<file path="config.mk">
export PLATFORM = asap7
export DESIGN_NAME = btn_conditioner
export DESIGN_NICKNAME = d
export VERILOG_FILES = /design/src/rtl/btn_conditioner_pkg.sv /design/src/rtl/btn_debounce_ch.sv /design/src/rtl/btn_conditioner.sv
export SDC_FILE = /design/constraint.sdc
export NUM_CORES = 1
export LEC_CHECK = 0
export ABC_AREA = 1
export BUFFER_PORTS_ARGS = -buffer_cell BUFx4_ASAP7_75t_R
export CORE_MARGIN = 1.2
export CORE_UTILIZATION = 45
export CORNER = TC
export CTS_CLUSTER_SIZE = 40
export DETAILED_ROUTE_END_ITERATION = 12
export PLACE_DENSITY_LB_ADDON = 0.3
export SETUP_SLACK_MARGIN = 2.0
export SYNTH_ARGS = -nofsm -noshare
export SYNTH_HDL_FRONTEND = slang
export SYNTH_HIERARCHICAL = 1
export SYNTH_MINIMUM_KEEP_SIZE = 0
export SYNTH_SLANG_ARGS = --single-unit
</file>
<file path="constraint.sdc">
# times in ps, capacitances in fF
create_clock -name clk_i -period 470 [get_ports clk_i]
set_input_delay 70.5 -clock clk_i [delete_from_list [all_inputs] [get_ports clk_i]]
set_output_delay 70.5 -clock clk_i [all_outputs]
set_load 2 [all_outputs]
</file>
<file path="src/rtl/btn_conditioner_pkg.sv">
// Shared constants, channel state encoding and sizing helper for the button conditioner.
package btn_conditioner_pkg;

    localparam int BTN_SZ             = 3;
    localparam int DB_CYCLES_DEFAULT  = 1_000_000;
    localparam int REP_DELAY_DEFAULT  = 50_000_000;
    localparam int REP_PERIOD_DEFAULT = 20_000_000;
    localparam int CNT_W_DEFAULT      = 28;

    typedef enum logic [1:0] {
        IDLE      = 2'd0,
        DEB_PRESS = 2'd1,
        HELD      = 2'd2,
        DEB_REL   = 2'd3
    } ch_state_t;

    function automatic longint unsigned max3(input longint unsigned a,
                                              input longint unsigned b,
                                              input longint unsigned c);
        longint unsigned m;
        m = (a > b) ? a : b;
        return (m > c) ? m : c;
    endfunction

endpackage

</file>
<file path="src/rtl/btn_debounce_ch.sv">
// One button channel: 2-FF synchroniser, debounce FSM and, when BTN_AUTOREPEAT_EN is
// defined, an auto-repeat counter active while the button is held.
//
//   state     | meaning
//   ----------+--------------------------------------------------
//   IDLE      | released and stable
//   DEB_PRESS | sync high, counting stable cycles before accepting
//   HELD      | press accepted, level high
//   DEB_REL   | sync low, counting stable cycles before release
module btn_debounce_ch
    import btn_conditioner_pkg::*;
#(
    parameter int CNT_W      = CNT_W_DEFAULT,
    parameter int DB_CYCLES  = DB_CYCLES_DEFAULT,
    parameter int REP_DELAY  = REP_DELAY_DEFAULT,
    parameter int REP_PERIOD = REP_PERIOD_DEFAULT
) (
    input  logic clk_i,
    input  logic rst_i,
    input  logic btn_i,
    output logic press_o,
    output logic level_o
);

    localparam logic [CNT_W-1:0] DB_LAST = CNT_W'(DB_CYCLES - 1);

    if (max3(DB_CYCLES, REP_DELAY, REP_PERIOD) >= (64'd1 << CNT_W)) begin : g_cnt_too_narrow
        $error("btn_debounce_ch: CNT_W too small for the configured cycle counts");
    end

    logic             meta;
    logic             sync;
    ch_state_t        state;
    ch_state_t        state_nx;
    logic [CNT_W-1:0] cnt;
    logic [CNT_W-1:0] cnt_nx;
    logic             press_nx;
    logic             level_nx;
    logic             rep_fire;

    always_ff @(posedge clk_i) begin
        if (rst_i) begin
            meta    <= 1'b0;
            sync    <= 1'b0;
            state   <= IDLE;
            cnt     <= '0;
            press_o <= 1'b0;
            level_o <= 1'b0;
        end else begin
            meta    <= btn_i;
            sync    <= meta;
            state   <= state_nx;
            cnt     <= cnt_nx;
            press_o <= press_nx;
            level_o <= level_nx;
        end
    end

    always_comb begin
        state_nx = state;
        cnt_nx   = cnt;
        press_nx = 1'b0;
        level_nx = level_o;
        unique case (state)
            IDLE: begin
                if (sync) begin
                    state_nx = DEB_PRESS;
                    cnt_nx   = '0;
                end
            end
            DEB_PRESS: begin
                if (!sync) begin
                    state_nx = IDLE;
                    cnt_nx   = '0;
                end else if (cnt == DB_LAST) begin
                    state_nx = HELD;
                    cnt_nx   = '0;
                    level_nx = 1'b1;
                    press_nx = 1'b1;
                end else begin
                    cnt_nx = cnt + CNT_W'(1);
                end
            end
            HELD: begin
                if (!sync) begin
                    state_nx = DEB_REL;
                    cnt_nx   = '0;
                end else begin
                    press_nx = rep_fire;
                end
            end
            DEB_REL: begin
                if (sync) begin
                    state_nx = HELD;
                    cnt_nx   = '0;
                end else if (cnt == DB_LAST) begin
                    state_nx = IDLE;
                    cnt_nx   = '0;
                    level_nx = 1'b0;
                end else begin
                    cnt_nx = cnt + CNT_W'(1);
                end
            end
            default: begin
                state_nx = IDLE;
                cnt_nx   = '0;
            end
        endcase
    end

`ifdef BTN_AUTOREPEAT_EN
    localparam logic [CNT_W-1:0] REP_DELAY_LAST  = CNT_W'(REP_DELAY - 1);
    localparam logic [CNT_W-1:0] REP_PERIOD_LAST = CNT_W'(REP_PERIOD - 1);

    logic [CNT_W-1:0] rcnt;
    logic [CNT_W-1:0] rcnt_nx;
    logic             rep_first;
    logic             rep_first_nx;

    always_ff @(posedge clk_i) begin
        if (rst_i) begin
            rcnt      <= '0;
            rep_first <= 1'b1;
        end else begin
            rcnt      <= rcnt_nx;
            rep_first <= rep_first_nx;
        end
    end

    // Anything other than a steady hold re-arms the long initial delay.
    always_comb begin
        rcnt_nx      = '0;
        rep_first_nx = 1'b1;
        rep_fire     = 1'b0;
        if (state == HELD && sync) begin
            rep_first_nx = rep_first;
            if (rcnt == (rep_first ? REP_DELAY_LAST : REP_PERIOD_LAST)) begin
                rep_fire     = 1'b1;
                rep_first_nx = 1'b0;
            end else begin
                rcnt_nx = rcnt + CNT_W'(1);
            end
        end
    end
`else
    assign rep_fire = 1'b0;
`endif

endmodule

</file>
<file path="src/rtl/btn_conditioner.sv">
// Button front-end: one independent debounce channel per button, outputs concatenated.
// Define BTN_AUTOREPEAT_EN to build the auto-repeat logic in every channel.
module btn_conditioner
    import btn_conditioner_pkg::*;
#(
    parameter int N_BTN      = BTN_SZ,
    parameter int DB_CYCLES  = DB_CYCLES_DEFAULT,
    parameter int REP_DELAY  = REP_DELAY_DEFAULT,
    parameter int REP_PERIOD = REP_PERIOD_DEFAULT,
    parameter int CNT_W      = CNT_W_DEFAULT
) (
    input  logic             clk_i,
    input  logic             rst_i,
    input  logic [N_BTN-1:0] btn_i,
    output logic [N_BTN-1:0] press_o,
    output logic [N_BTN-1:0] level_o
);

    for (genvar i = 0; i < N_BTN; i++) begin : g_ch
        btn_debounce_ch #(
            .CNT_W      (CNT_W),
            .DB_CYCLES  (DB_CYCLES),
            .REP_DELAY  (REP_DELAY),
            .REP_PERIOD (REP_PERIOD)
        ) u_ch (
            .clk_i   (clk_i),
            .rst_i   (rst_i),
            .btn_i   (btn_i[i]),
            .press_o (press_o[i]),
            .level_o (level_o[i])
        );
    end

endmodule
</file>
# Word-level counts from Yosys, hierarchy flattened
# Index checks and enable logic that the tools add are counted.
[totals]
regBits = 102
output_inout_bits = 6
elab_cells = 138
input_bits = 5
[classes]
n_mux = 57
n_reduce_logical = 18
eq_ne = 36
n_bitwise = 6
addsub = 3
[op_table]
columns = ["cell", "n"]
rows = [
  ["$mux 28", 15],
  ["$pmux 28 s4", 3],
  ["$add 28x1->28 const B", 3],
  ["$eq 28x20->1 const B", 3],
  ["$mux 2", 18],
  ["$ne 2x1->1 const B", 12],
  ["$pmux 2 s4", 3],
  ["$mux 1", 15],
  ["$reduce_and 5->1", 3],
  ["$eq 2x2->1 const B", 6],
  ["$ne 2x2->1 const B", 6],
  ["$reduce_and 4->1", 3],
  ["$ne 3x1->1 const B", 3],
  ["$ne 3x3->1 const B", 3],
  ["$reduce_or 3->1", 3],
  ["$eq 2x1->1 const B", 3],
  ["$logic_not 2->1", 3],
  ["$not 1->1", 6],
  ["$pmux 1 s2", 3],
  ["$reduce_and 2->1", 3],
  ["$reduce_bool 2->1", 3],
]

# Longest topological paths before layout
# Gate-level depths: netlist of run 1.
[depth]
word_depth = 4
depth_mapped = 10
ltp_nobuf = 9

# Modules after synthesis
# Netlist of run 1, hierarchy kept.
[modules_own_cells]
columns = ["mod", "instances", "seq_area_each_um2", "cells_per_inst", "area_per_inst_um2"]
rows = [
  ["btn_debounce_ch at g_ch[0].u_ch ...", 2, 9.914, 282, 33.549],
  ["btn_debounce_ch at g_ch[2].u_ch", 1, 9.914, 291, 33.592],
]

# Worst setup path after synthesis of run 1
# OpenSTA, ideal clock, no wires.
[synth_timing]
path_kind = "register to register"
startpoint = "register g_ch[0].u_ch.cnt[0]"
endpoint = "register g_ch[0].u_ch.cnt[24]"
t_arrival_ps = 277.8
period_less_slack_ps = 299.4
path_slack_ps = 170.6
setup_time_ps = 21.6
n_path_buf = 1
stages_incl_launch_ff = 10
t_required_ps = 448.4
cell_sequence = "DFFHQNx1 -> NOR2x2 -> NAND2x2 -> NOR2x2 -> NAND2x2 -> NOR2x2 -> AOI21x1 -> BUFx12f -> OAI21x1 -> AOI21x1"
[synth_between]
elab_chain_cells = 4
elab_cells_between_ends = 6
classes_between = "1 x add/sub; 1 x eq/ne; 4 x mux"
[synth_lines]
columns = ["element", "line_no", "text"]
rows = [
  ["start, declared", "btn_debounce_ch.sv:35", "logic [CNT_W-1:0] cnt;"],
  ["start signal, assigned", "btn_debounce_ch.sv:53", "cnt <= cnt_nx;"],
  ["$add 28x1->28 / $eq 28x20->1 (equally long branches)", "-", ""],
  ["$mux 28 *", "btn_debounce_ch.sv:75, btn_debounce_ch.sv:96", ""],
  ["$mux 28, on equally long branches", "btn_debounce_ch.sv:93, btn_debounce_ch.sv:72", ""],
  ["$pmux 28 s4 *", "btn_debounce_ch.sv:64", "unique case (state)"],
]
# Mark *: on every way between the ends. The rest lies on a longest branch, timed or not.
# A chain may end at the register's enable or synchronous reset.

# Worst setup path in the final report of run 1
[layout_timing]
startpoint = "register g_ch[2].u_ch.cnt[0]"
endpoint = "register g_ch[2].u_ch.cnt[27]"
[layout_between]
elab_chain_cells = 4
elab_cells_between_ends = 6
classes_between = "1 x add/sub; 1 x eq/ne; 4 x mux"
[layout_lines]
columns = ["element", "line_no"]
rows = [
  ["start, declared", "btn_debounce_ch.sv:35"],
  ["start signal, assigned", "btn_debounce_ch.sv:53"],
  ["$add 28x1->28 / $eq 28x20->1 (equally long branches)", "-"],
  ["$mux 28 *", "btn_debounce_ch.sv:75, btn_debounce_ch.sv:96"],
  ["$mux 28, on equally long branches", "btn_debounce_ch.sv:93, btn_debounce_ch.sv:72"],
  ["$pmux 28 s4 *", "btn_debounce_ch.sv:64"],
]
# Marks and branches as above.

==> metrics.yaml, run 1 <==
numCtsBuffers: 9
post-cts-setup-buffers: 0
io-pin-count: 11
max_freq_mhz: 2870
rsz0062_at_grt: "false"
cts_resized: 0
dieArea_um2: 301
crit_path_max_fanout: 12
gp_congestion: 0.555
peakVddDrop_uv: 1500
h-tree-depth: 3
endpoint_kind: "register"
fin_crit_sh_pct: 74.2
synth_common_cells: "152 x NAND2x1, 142 x NOR2x1, 102 x DFFHQNx1"
setup_viol: 0
n_antenna_cell: 0
place_area_um2: 103
power_density_mw_per_mm2: 4240
totalWireLength_um: 1640
hold_buffers: 0
yosysTopAreaCell: "DFFHQNx1"
path_cells: "NOR2x2, NAND2x2, NOR2x2, AND2x2, AOI21x1, OAI21x1, AOI21x1"
wl_per_cell_um: 1.69
drive_above_1_share_pct: 18.0
tritoncts: "done"
num-nets-final: 863
yosys_warnings: 35
max_stage_delay_ps: 78
yosysTopAreaCellShare_pct: 29.5
start_util_pct: 46.3
status: "finished clean"
syn_area_um2: 101
dieWidth_um: 17.4
arrival_ps: 403
vias: 6336
rows: 54
crit_path_top_delay_cell: "DFFHQNx1"
fin_crit_ps: 349
place_ws_ps: 123
core_um2: 217
drt_iter0_markers: 73
grt_pass1_vias: 5853
root_buffer: "BUFx4"
crit_type: "reg -> reg"
ys_seq_elements: 102
drtPass1Iterations: 4
tns_ps: 0
cts_sinks: 102
hold_viol_final: 0
cap_violations: 0
worst_slack_ps: 121
total_power_mw: 0.448
holdCritPathClass: "in -> reg"
max_slew.worst_pin.slew_ps: 188
clkLatencyLatePin_ps: 69
die_y_um: 17.4
synth_ff_type: "DFFHQNx1"
avgViaCountPerCell: 6.53
final-max-slew-violation-count: 0
fin_util_pct: 48.6
area_growth_pct: 4.81
critPathLaunchType: "register"
ant_nets: 0
postSynthAreaPerCell_um2: 0.118
clkTransAtPathRegs_ps: 33
grt_max_degree: 37
stdcell_area_um2: 106
synth.distinct_cells: 26
ys_top_cells_by_area: "DFFHQNx1 30%, NAND2x1 13%, NOR2x1 12%"
cp_data_required_time_ps: 524
synthCells: 855
grt_overflow: 0
yosysMostFrequentCell: "NAND2x1"
slew_headroom_pct: 41.2
p_leak_nw: 91.6
syn_nets: 860
port_buffers: 10
grt_first_pass_wirelength_um: 2750
grt.total_usage_pct: 6.88
cts_buffer_depth: 2
ys_seq_area_share_pct: 29.5
drc_errors: 0
hpwl_um: 1210
synthArstFlopShare_pct: 0
fin_skew_ps: 5.72
sequential cells by signal, indices dropped and copies added, names as in the netlist:
signal / flops
g_ch.u_ch/cnt: 84
g_ch.u_ch/level_o: 3
g_ch.u_ch/meta: 3
g_ch.u_ch/press_o: 3
g_ch.u_ch/state: 6
g_ch.u_ch/sync: 3
path summary, 6_finish.rpt:
kind | start | end | slack (ps) | cells past startpoint
worst min register to register | g_ch[1].u_ch/meta | g_ch[1].u_ch/sync | 45 | 1
worst min-delay path | btn_i[0] | g_ch[0].u_ch/meta | 24 | 2
worst max-delay path | g_ch[2].u_ch/cnt[0] | g_ch[2].u_ch/cnt[27] | 121 | 7
worst max register to register | g_ch[2].u_ch/cnt[0] | g_ch[2].u_ch/cnt[27] | 121 | 7
logic make-up (layout without fill, tap and decap cells):
| family | Yosys count | after routing | share of synthesized area, % |
|---|---|---|---|
| and+or+nand+nor | 449 | 449 | 42.6 |
| DFF | 102 | 102 | 29.5 |
| xor gates and xnor gates | 24 | 24 | 3.82 |
| buffers and inverters | 118 | 126 | 6.30 |
| AOI/OAI and AO/OA | 162 | 162 | 17.7 |
metrics by stage:
step | hold slack [ps] | cells
5_1_grt | 16.9 | 971
4_1_cts | 20.7 | 971
3_3_place_gp | 49.3 | 955
6_report | 24.2 | 971
3_5_place_dp | 49.6 | 955
2_1_floorplan | 48.9 | 855
placed cells by master (no fill, tap or decap), types with 9 or more instances in the layout:
cell type / Yosys / final
NAND2x1: 152 / 152
NOR2x1: 142 / 142
DFFHQNx1: 102 / 102
INVx1: 91 / 91
AOI21x1: 65 / 65
AND2x2: 46 / 46
OAI21x1: 41 / 41
AO21x1: 33 / 33
AND3x1: 28 / 28
NAND3x1: 22 / 22
BUFx4: 0 / 19
OA21x2: 18 / 18
XOR2x2: 18 / 18
OR2x2: 18 / 18
NOR3x1: 16 / 16
BUFx3: 1 / 9
layout make-up:
type	count	area [um^2]
Clock buffer	11	1.47
Timing Repair Buffer	19	1.81
Multi-Input combinational cell	635	64.6
Sequential cell	102	29.7
Clock inverter	5	0.773
Fill cell	1130	112
Inverter	91	3.98
Tap cell	108	3.15
report_power, final:
group          total [mW]  internal [mW]  leakage (nW)  switching [mW]
logic              0.0254        0.00566          66.6          0.0197
clock network       0.165         0.0674          2.64          0.0980
registers           0.257          0.256          22.3         0.00128
total               0.448          0.329          91.6           0.119
routing by layer:
layer | global-route usage [%] | part of all wire, % | routed length, um | up-vias
M1 | - | - | - | 2710
M2 | 17.2 | 46 | 751 | 3425
M3 | 13.4 | 48 | 789 | 179
M4 | 1.49 | 4.9 | 81 | 22
M5 | 1.27 | 1.2 | 19 | 0
M6 | 0 | 0 | 0 | 0
M7 | 0 | 0 | 0 | -
critical path, delay by kind of cell, from the launching register on:
family,cells,cell delay [ps]
flip-flops,1,78
AO/OA/AOI/OAI,3,155
AND/OR/NAND/NOR,4,97
No activity file was read; power rests on OpenSTA's default activity.
==> inputs of run 2 (changes only) <==
==> constraint.sdc (replaced) <==
# times in ps, capacitances in fF
create_clock -name clk_i -period 280 [get_ports clk_i]
set_input_delay 42 -clock clk_i [delete_from_list [all_inputs] [get_ports clk_i]]
set_output_delay 42 -clock clk_i [all_outputs]
set_load 2 [all_outputs]
==> run 2 against run 1 <==
Cell area is 6.9% higher. Global-route usage up 0.47 points. Worst setup slack worse by 110 ps. Final cell count rose by 7.5%. Combinational power is 96% higher. Clock skew down 0.60 ps. Largest cell class unchanged.
==> metrics.yaml, run 2 (synthesis gave the netlist of run 1 again) <==
largest_reg_flops: 84
grt.total_usage_pct: 7.35
drtPass1Iterations: 4
max_stage_delay_ps: 68
h-tree-depth: 3
hpwl_um: 1310
critPathBufInv: 1
cp_common_cell: "NOR2x2"
final-max-slew-violation-count: 0
cap_violations: 0
stdcell_area_um2: 113
gp_congestion: 0.572
grt_overflow: 0
fin_skew_ps: 5.11
status: "finished clean"
endpoint_kind: "register"
rsz0062_at_grt: "true"
dieWidth_um: 17.4
drc_errors: 0
die_y_um: 17.4
layout_commonest_cell: "NAND2x1"
total_power_mw: 0.719
num-nets-final: 937
clkLatencyLatePin_ps: 68
root_buffer: "BUFx4"
p_leak_nw: 108
crit_path_top_delay_cell: "DFFHQNx1"
tns_ps: 0
io-pin-count: 11
tritoncts: "done"
path_cells: "NOR2x2, NAND2x2, NOR2x2, BUFx4f, AND3x1, NAND2x1, XNOR2x2, NOR2x1"
drive_above_1_share_pct: 26.1
fin_crit_sh_pct: 96.9
setup_viol: 0
crit_family: "simple AND/OR/NAND/NOR gates"
peakVddDrop_uv: 2880
vias: 6699
grt_pass1_vias: 6243
drt_iter0_markers: 132
max_freq_mhz: 3690
port_buffers: 10
worst_slack_ps: 8.76
grt_max_degree: 27
slew_headroom_pct: 60.6
power_density_mw_per_mm2: 6370
totalWireLength_um: 1730
place_ws_ps: 4.16
start_util_pct: 46.3
place_area_um2: 110
avgViaCountPerCell: 6.42
cts_sinks: 102
crit_type: "reg -> reg"
grt_first_pass_wirelength_um: 2950
dieArea_um2: 301
ant_nets: 0
n_antenna_cell: 0
cts_buffer_depth: 2
hold_viol_final: 0
arrival_ps: 325
fin_util_pct: 51.9
clkTransAtPathRegs_ps: 31
crit_path_max_fanout: 8
holdCritPathClass: "in -> reg"
rows: 54
core_um2: 217
largest_register: "g_ch.u_ch/cnt"
layout_common_cells: "144 x NAND2x1, 140 x NOR2x1, 102 x DFFHQNx1"
critPathLaunchType: "register"
fin_crit_ps: 271
area_growth_pct: 12.1
max_slew.worst_pin.slew_ps: 126
cp_data_required_time_ps: 333
wl_per_cell_um: 1.66
largestRegisters: "g_ch.u_ch/cnt (84), g_ch.u_ch/state (6)"
numCtsBuffers: 9
==> run 2: changes by cell type in the layout (fill, tap and decap cells not counted), sizes merged <==
cell	delta
BUF	+74
CKINVDC	-1
==> run 2: per-stage QoR <==
| step | hold WS [ps] | cells |
|---|---|---|
| floorplan | 48.9 | 855 |
| global placement | 48.8 | 1023 |
| detailed placement | 49.3 | 1023 |
| CTS | 1.14 | 1041 |
| global route | 0.277 | 1044 |
| finish | 3.62 | 1044 |
==> run 2: where the power goes <==
group | total [mW] | leakage [nW] | internal, mW | switching [mW]
Sequential | 0.432 | 22.3 | 0.430 | 0.00198
Clock | 0.237 | 1.91 | 0.0850 | 0.152
Combinational | 0.0499 | 83.5 | 0.0147 | 0.0351
==> run 2: what timing repair did <==
action                                 4_1_cts  5_1_grt
pin swaps                                    0        2
resized for setup                            1       12
endpoints found under the hold margin        3        0
setup buffers                                0        3
setup endpoints to repair                    1       25
hold buffers                                 3        0
==> run 2: routing by layer <==
| layer | wire length (um) | vias up | share of wire (%) | GRT usage [%] |
|---|---|---|---|---|
| M7 | 0 | - | 0 | 0 |
| M6 | 0 | 0 | 0 | 0 |
| M5 | 20 | 0 | 1.2 | 1.33 |
| M4 | 67 | 16 | 3.9 | 1.53 |
| M3 | 844 | 133 | 49 | 14.4 |
| M2 | 798 | 3695 | 46 | 18.5 |
| M1 | - | 2855 | - | - |
==> run 2: final cells by class <==
class	count	area, um^2
Clock buffer	11	1.20
Clock inverter	4	0.379
Fill cell	1154	104
Inverter	91	4.02
Multi-Input combinational cell	635	65.5
Sequential cell	102	29.7
Tap cell	108	3.15
Timing Repair Buffer	93	8.82
==> run 2: path summary, 6_finish.rpt <==
path / start / endpoint / slack (ps) / cells after the start
worst max-delay path: g_ch[1].u_ch/cnt[1] / g_ch[1].u_ch/cnt[26] / 9 / 8
worst min-delay path: rst_i / g_ch[0].u_ch/cnt[24] / 4 / 2
worst max register to register: g_ch[1].u_ch/cnt[1] / g_ch[1].u_ch/cnt[26] / 9 / 8
worst min register to register: g_ch[1].u_ch/meta / g_ch[1].u_ch/sync / 48 / 1
==> inputs of run 3 (changes only) <==
==> constraint.sdc (replaced) <==
# times in ps, capacitances in fF
create_clock -name clk_i -period 286 [get_ports clk_i]
set_input_delay 42.9 -clock clk_i [delete_from_list [all_inputs] [get_ports clk_i]]
set_output_delay 42.9 -clock clk_i [all_outputs]
set_load 2 [all_outputs]
==> run 3 against run 2 <==
Routed wire length grew 0.35%. Combinational power is essentially flat. Core utilization shrank 0.59 points. Final cell count shrank 0.96%. Die area is the same. Hold slack gained 5.4 ps. Clock power is essentially flat. Sequential share of layout area grew 0.30 points. Power shrank 0.96%. Non-clock buffer count shrank 11. Count of clock-buffer cells in the layout shrank 1. Largest cell class unchanged. Largest power group unchanged. Highest routed layer unchanged.
==> metrics.yaml, run 3 (synthesis gave the netlist of run 1 again) <==
drt_iter0_markers: 74
wl_per_cell_um: 1.68
start_util_pct: 46.3
clkLatencyLatePin_ps: 70
drc_errors: 0
hpwl_um: 1300
sw_frac_of_total_pct: 27.9
top_usage_layer: "M2"
cts_buffer_depth: 2
drive_above_1_share_pct: 24.2
fin_util_pct: 51.3
num-nets-final: 926
arrival_ps: 332
p_clk_share_pct: 33.7
status: "finished clean"
switching_power_mw: 0.198
cp_common_cell: "NOR2x2"
endpoint_kind: "register"
core_um2: 217
io-pin-count: 11
grt_use_m3_pct: 14.2
crit_path_top_delay_cell: "DFFHQNx1"
p_int_mw: 0.513
setup_viol: 0
clkTransAtPathRegs_ps: 33
m2_usage_pct: 17.8
grt_overflow: 0
crit_type: "reg -> reg"
layout_commonest_cell: "NAND2x1"
power_density_mw_per_mm2: 6380
cap_violations: 0
max_freq_mhz: 3640
holdCritPathClass: "in -> reg"
max_stage_delay_ps: 70
crit_family: "simple AND/OR/NAND/NOR gates"
vias: 6596
dieArea_um2: 301
rsz0062_at_grt: "false"
n_antenna_cell: 0
area_growth_pct: 10.8
drtPass1Iterations: 3
largest_reg_flops: 84
hold_viol_final: 0
grt_max_degree: 23
cp_data_required_time_ps: 343
critPathLaunchType: "register"
tns_ps: 0
p_leak_nw: 104
port_buffers: 10
path_cells: "NOR2x2, NAND2x2, NOR2x2, AND2x4, AOI21x1, BUFx3, AO21x1, AND2x2"
slew_headroom_pct: 60.3
peakVddDrop_uv: 3360
grt_first_pass_wirelength_um: 2860
die_y_um: 17.4
cts_sinks: 102
ant_nets: 0
holdWs_ps: 9.07
total_power_mw: 0.712
root_buffer: "BUFx4"
avgViaCountPerCell: 6.38
layout_common_cells: "150 x NAND2x1, 140 x NOR2x1, 102 x DFFHQNx1"
largest_register: "g_ch.u_ch/cnt"
grt.total_usage_pct: 7.17
fin_crit_ps: 275
final-max-slew-violation-count: 0
max_slew.worst_pin.slew_ps: 127
numCtsBuffers: 9
h-tree-depth: 3
fin_skew_ps: 6.13
power_frac_comb_pct: 7.0
dieWidth_um: 17.4
totalWireLength_um: 1740
largestRegisters: "g_ch.u_ch/cnt (84), g_ch.u_ch/state (6)"
rows: 54
critPathBufInv: 1
grt_pass1_vias: 6120
gp_congestion: 0.567
tritoncts: "done"
m4_usage_pct: 1.60
seqPwrFrac_pct: 59.3
fin_crit_sh_pct: 96.1
crit_path_max_fanout: 6
[run 3: cell types whose count changed in the layout (fill, tap and decap cells not counted), sizes merged]
cell	change
CKINVDC	+2
BUF	-12
[run 3: timing repair]
| action | CTS | global route |
|---|---|---|
| setup buffers | 0 | 7 |
| pin swaps | 1 | 4 |
| endpoints found under the setup margin | 2 | 21 |
| cloned | 0 | 1 |
| gates resized for setup | 1 | 2 |
| endpoints found under the hold margin | 3 | 0 |
| hold buffers | 3 | 0 |
[run 3: through the flow]
| stage | cells | instance area [um^2] | worst slack [ps] |
|---|---|---|---|
| final | 1034 | 112 | 11.1 |
| after CTS | 1026 | 111 | 1.91 |
| after detailed placement | 1007 | 108 | 3.96 |
| after global routing | 1034 | 112 | 0.977 |
| after global placement | 1007 | 108 | 8.53 |
| after floorplan | 855 | 101 | -13.1 |
[run 3: power groups by stage]
stage | sequential, mW | clock [mW] | combinational (mW)
3_3_place_gp | 0.441 | 0 | 0.0478
2_1_floorplan | 0.441 | 0 | 0.0345
6_report | 0.422 | 0.240 | 0.0500
5_1_grt | 0.422 | 0.256 | 0.0527
4_1_cts | 0.422 | 0.245 | 0.0485
3_5_place_dp | 0.441 | 0 | 0.0477
[run 3: path summary, 6_finish.rpt]
kind / slack, ps / from / cells after the start / to
setup / recovery: 11 / g_ch[2].u_ch/cnt[1] / 8 / g_ch[2].u_ch/cnt[7]
hold / removal: 9 / rst_i / 2 / g_ch[0].u_ch/cnt[24]
setup reg to reg: 11 / g_ch[2].u_ch/cnt[1] / 8 / g_ch[2].u_ch/cnt[7]
hold reg to reg: 49 / g_ch[0].u_ch/meta / 1 / g_ch[0].u_ch/sync
[run 3: worst reg2reg max path, stage by stage (launching register included)]
cell and delay, ps:
DFFHQNx1 70, NOR2x2 22, NAND2x2 22, NOR2x2 22
AND2x4 24, AOI21x1 28, BUFx3 35, AO21x1 21
AND2x2 19
[run 3: metal layers]
layer	vias up	wire, um
M1	2836	-
M2	3579	784
M3	166	849
M4	15	86
M5	0	16
M6	0	0
M7	-	0
[run 3: layout make-up]
cell class / instances / area [um^2]
multi-input combinational: 635 / 64.9
tap: 108 / 3.15
sequential: 102 / 29.7
clock inverter: 6 / 1.05
timing repair buffer: 82 / 7.67
clock buffer: 10 / 1.04
inverter: 91 / 4.01
fill: 1176 / 106
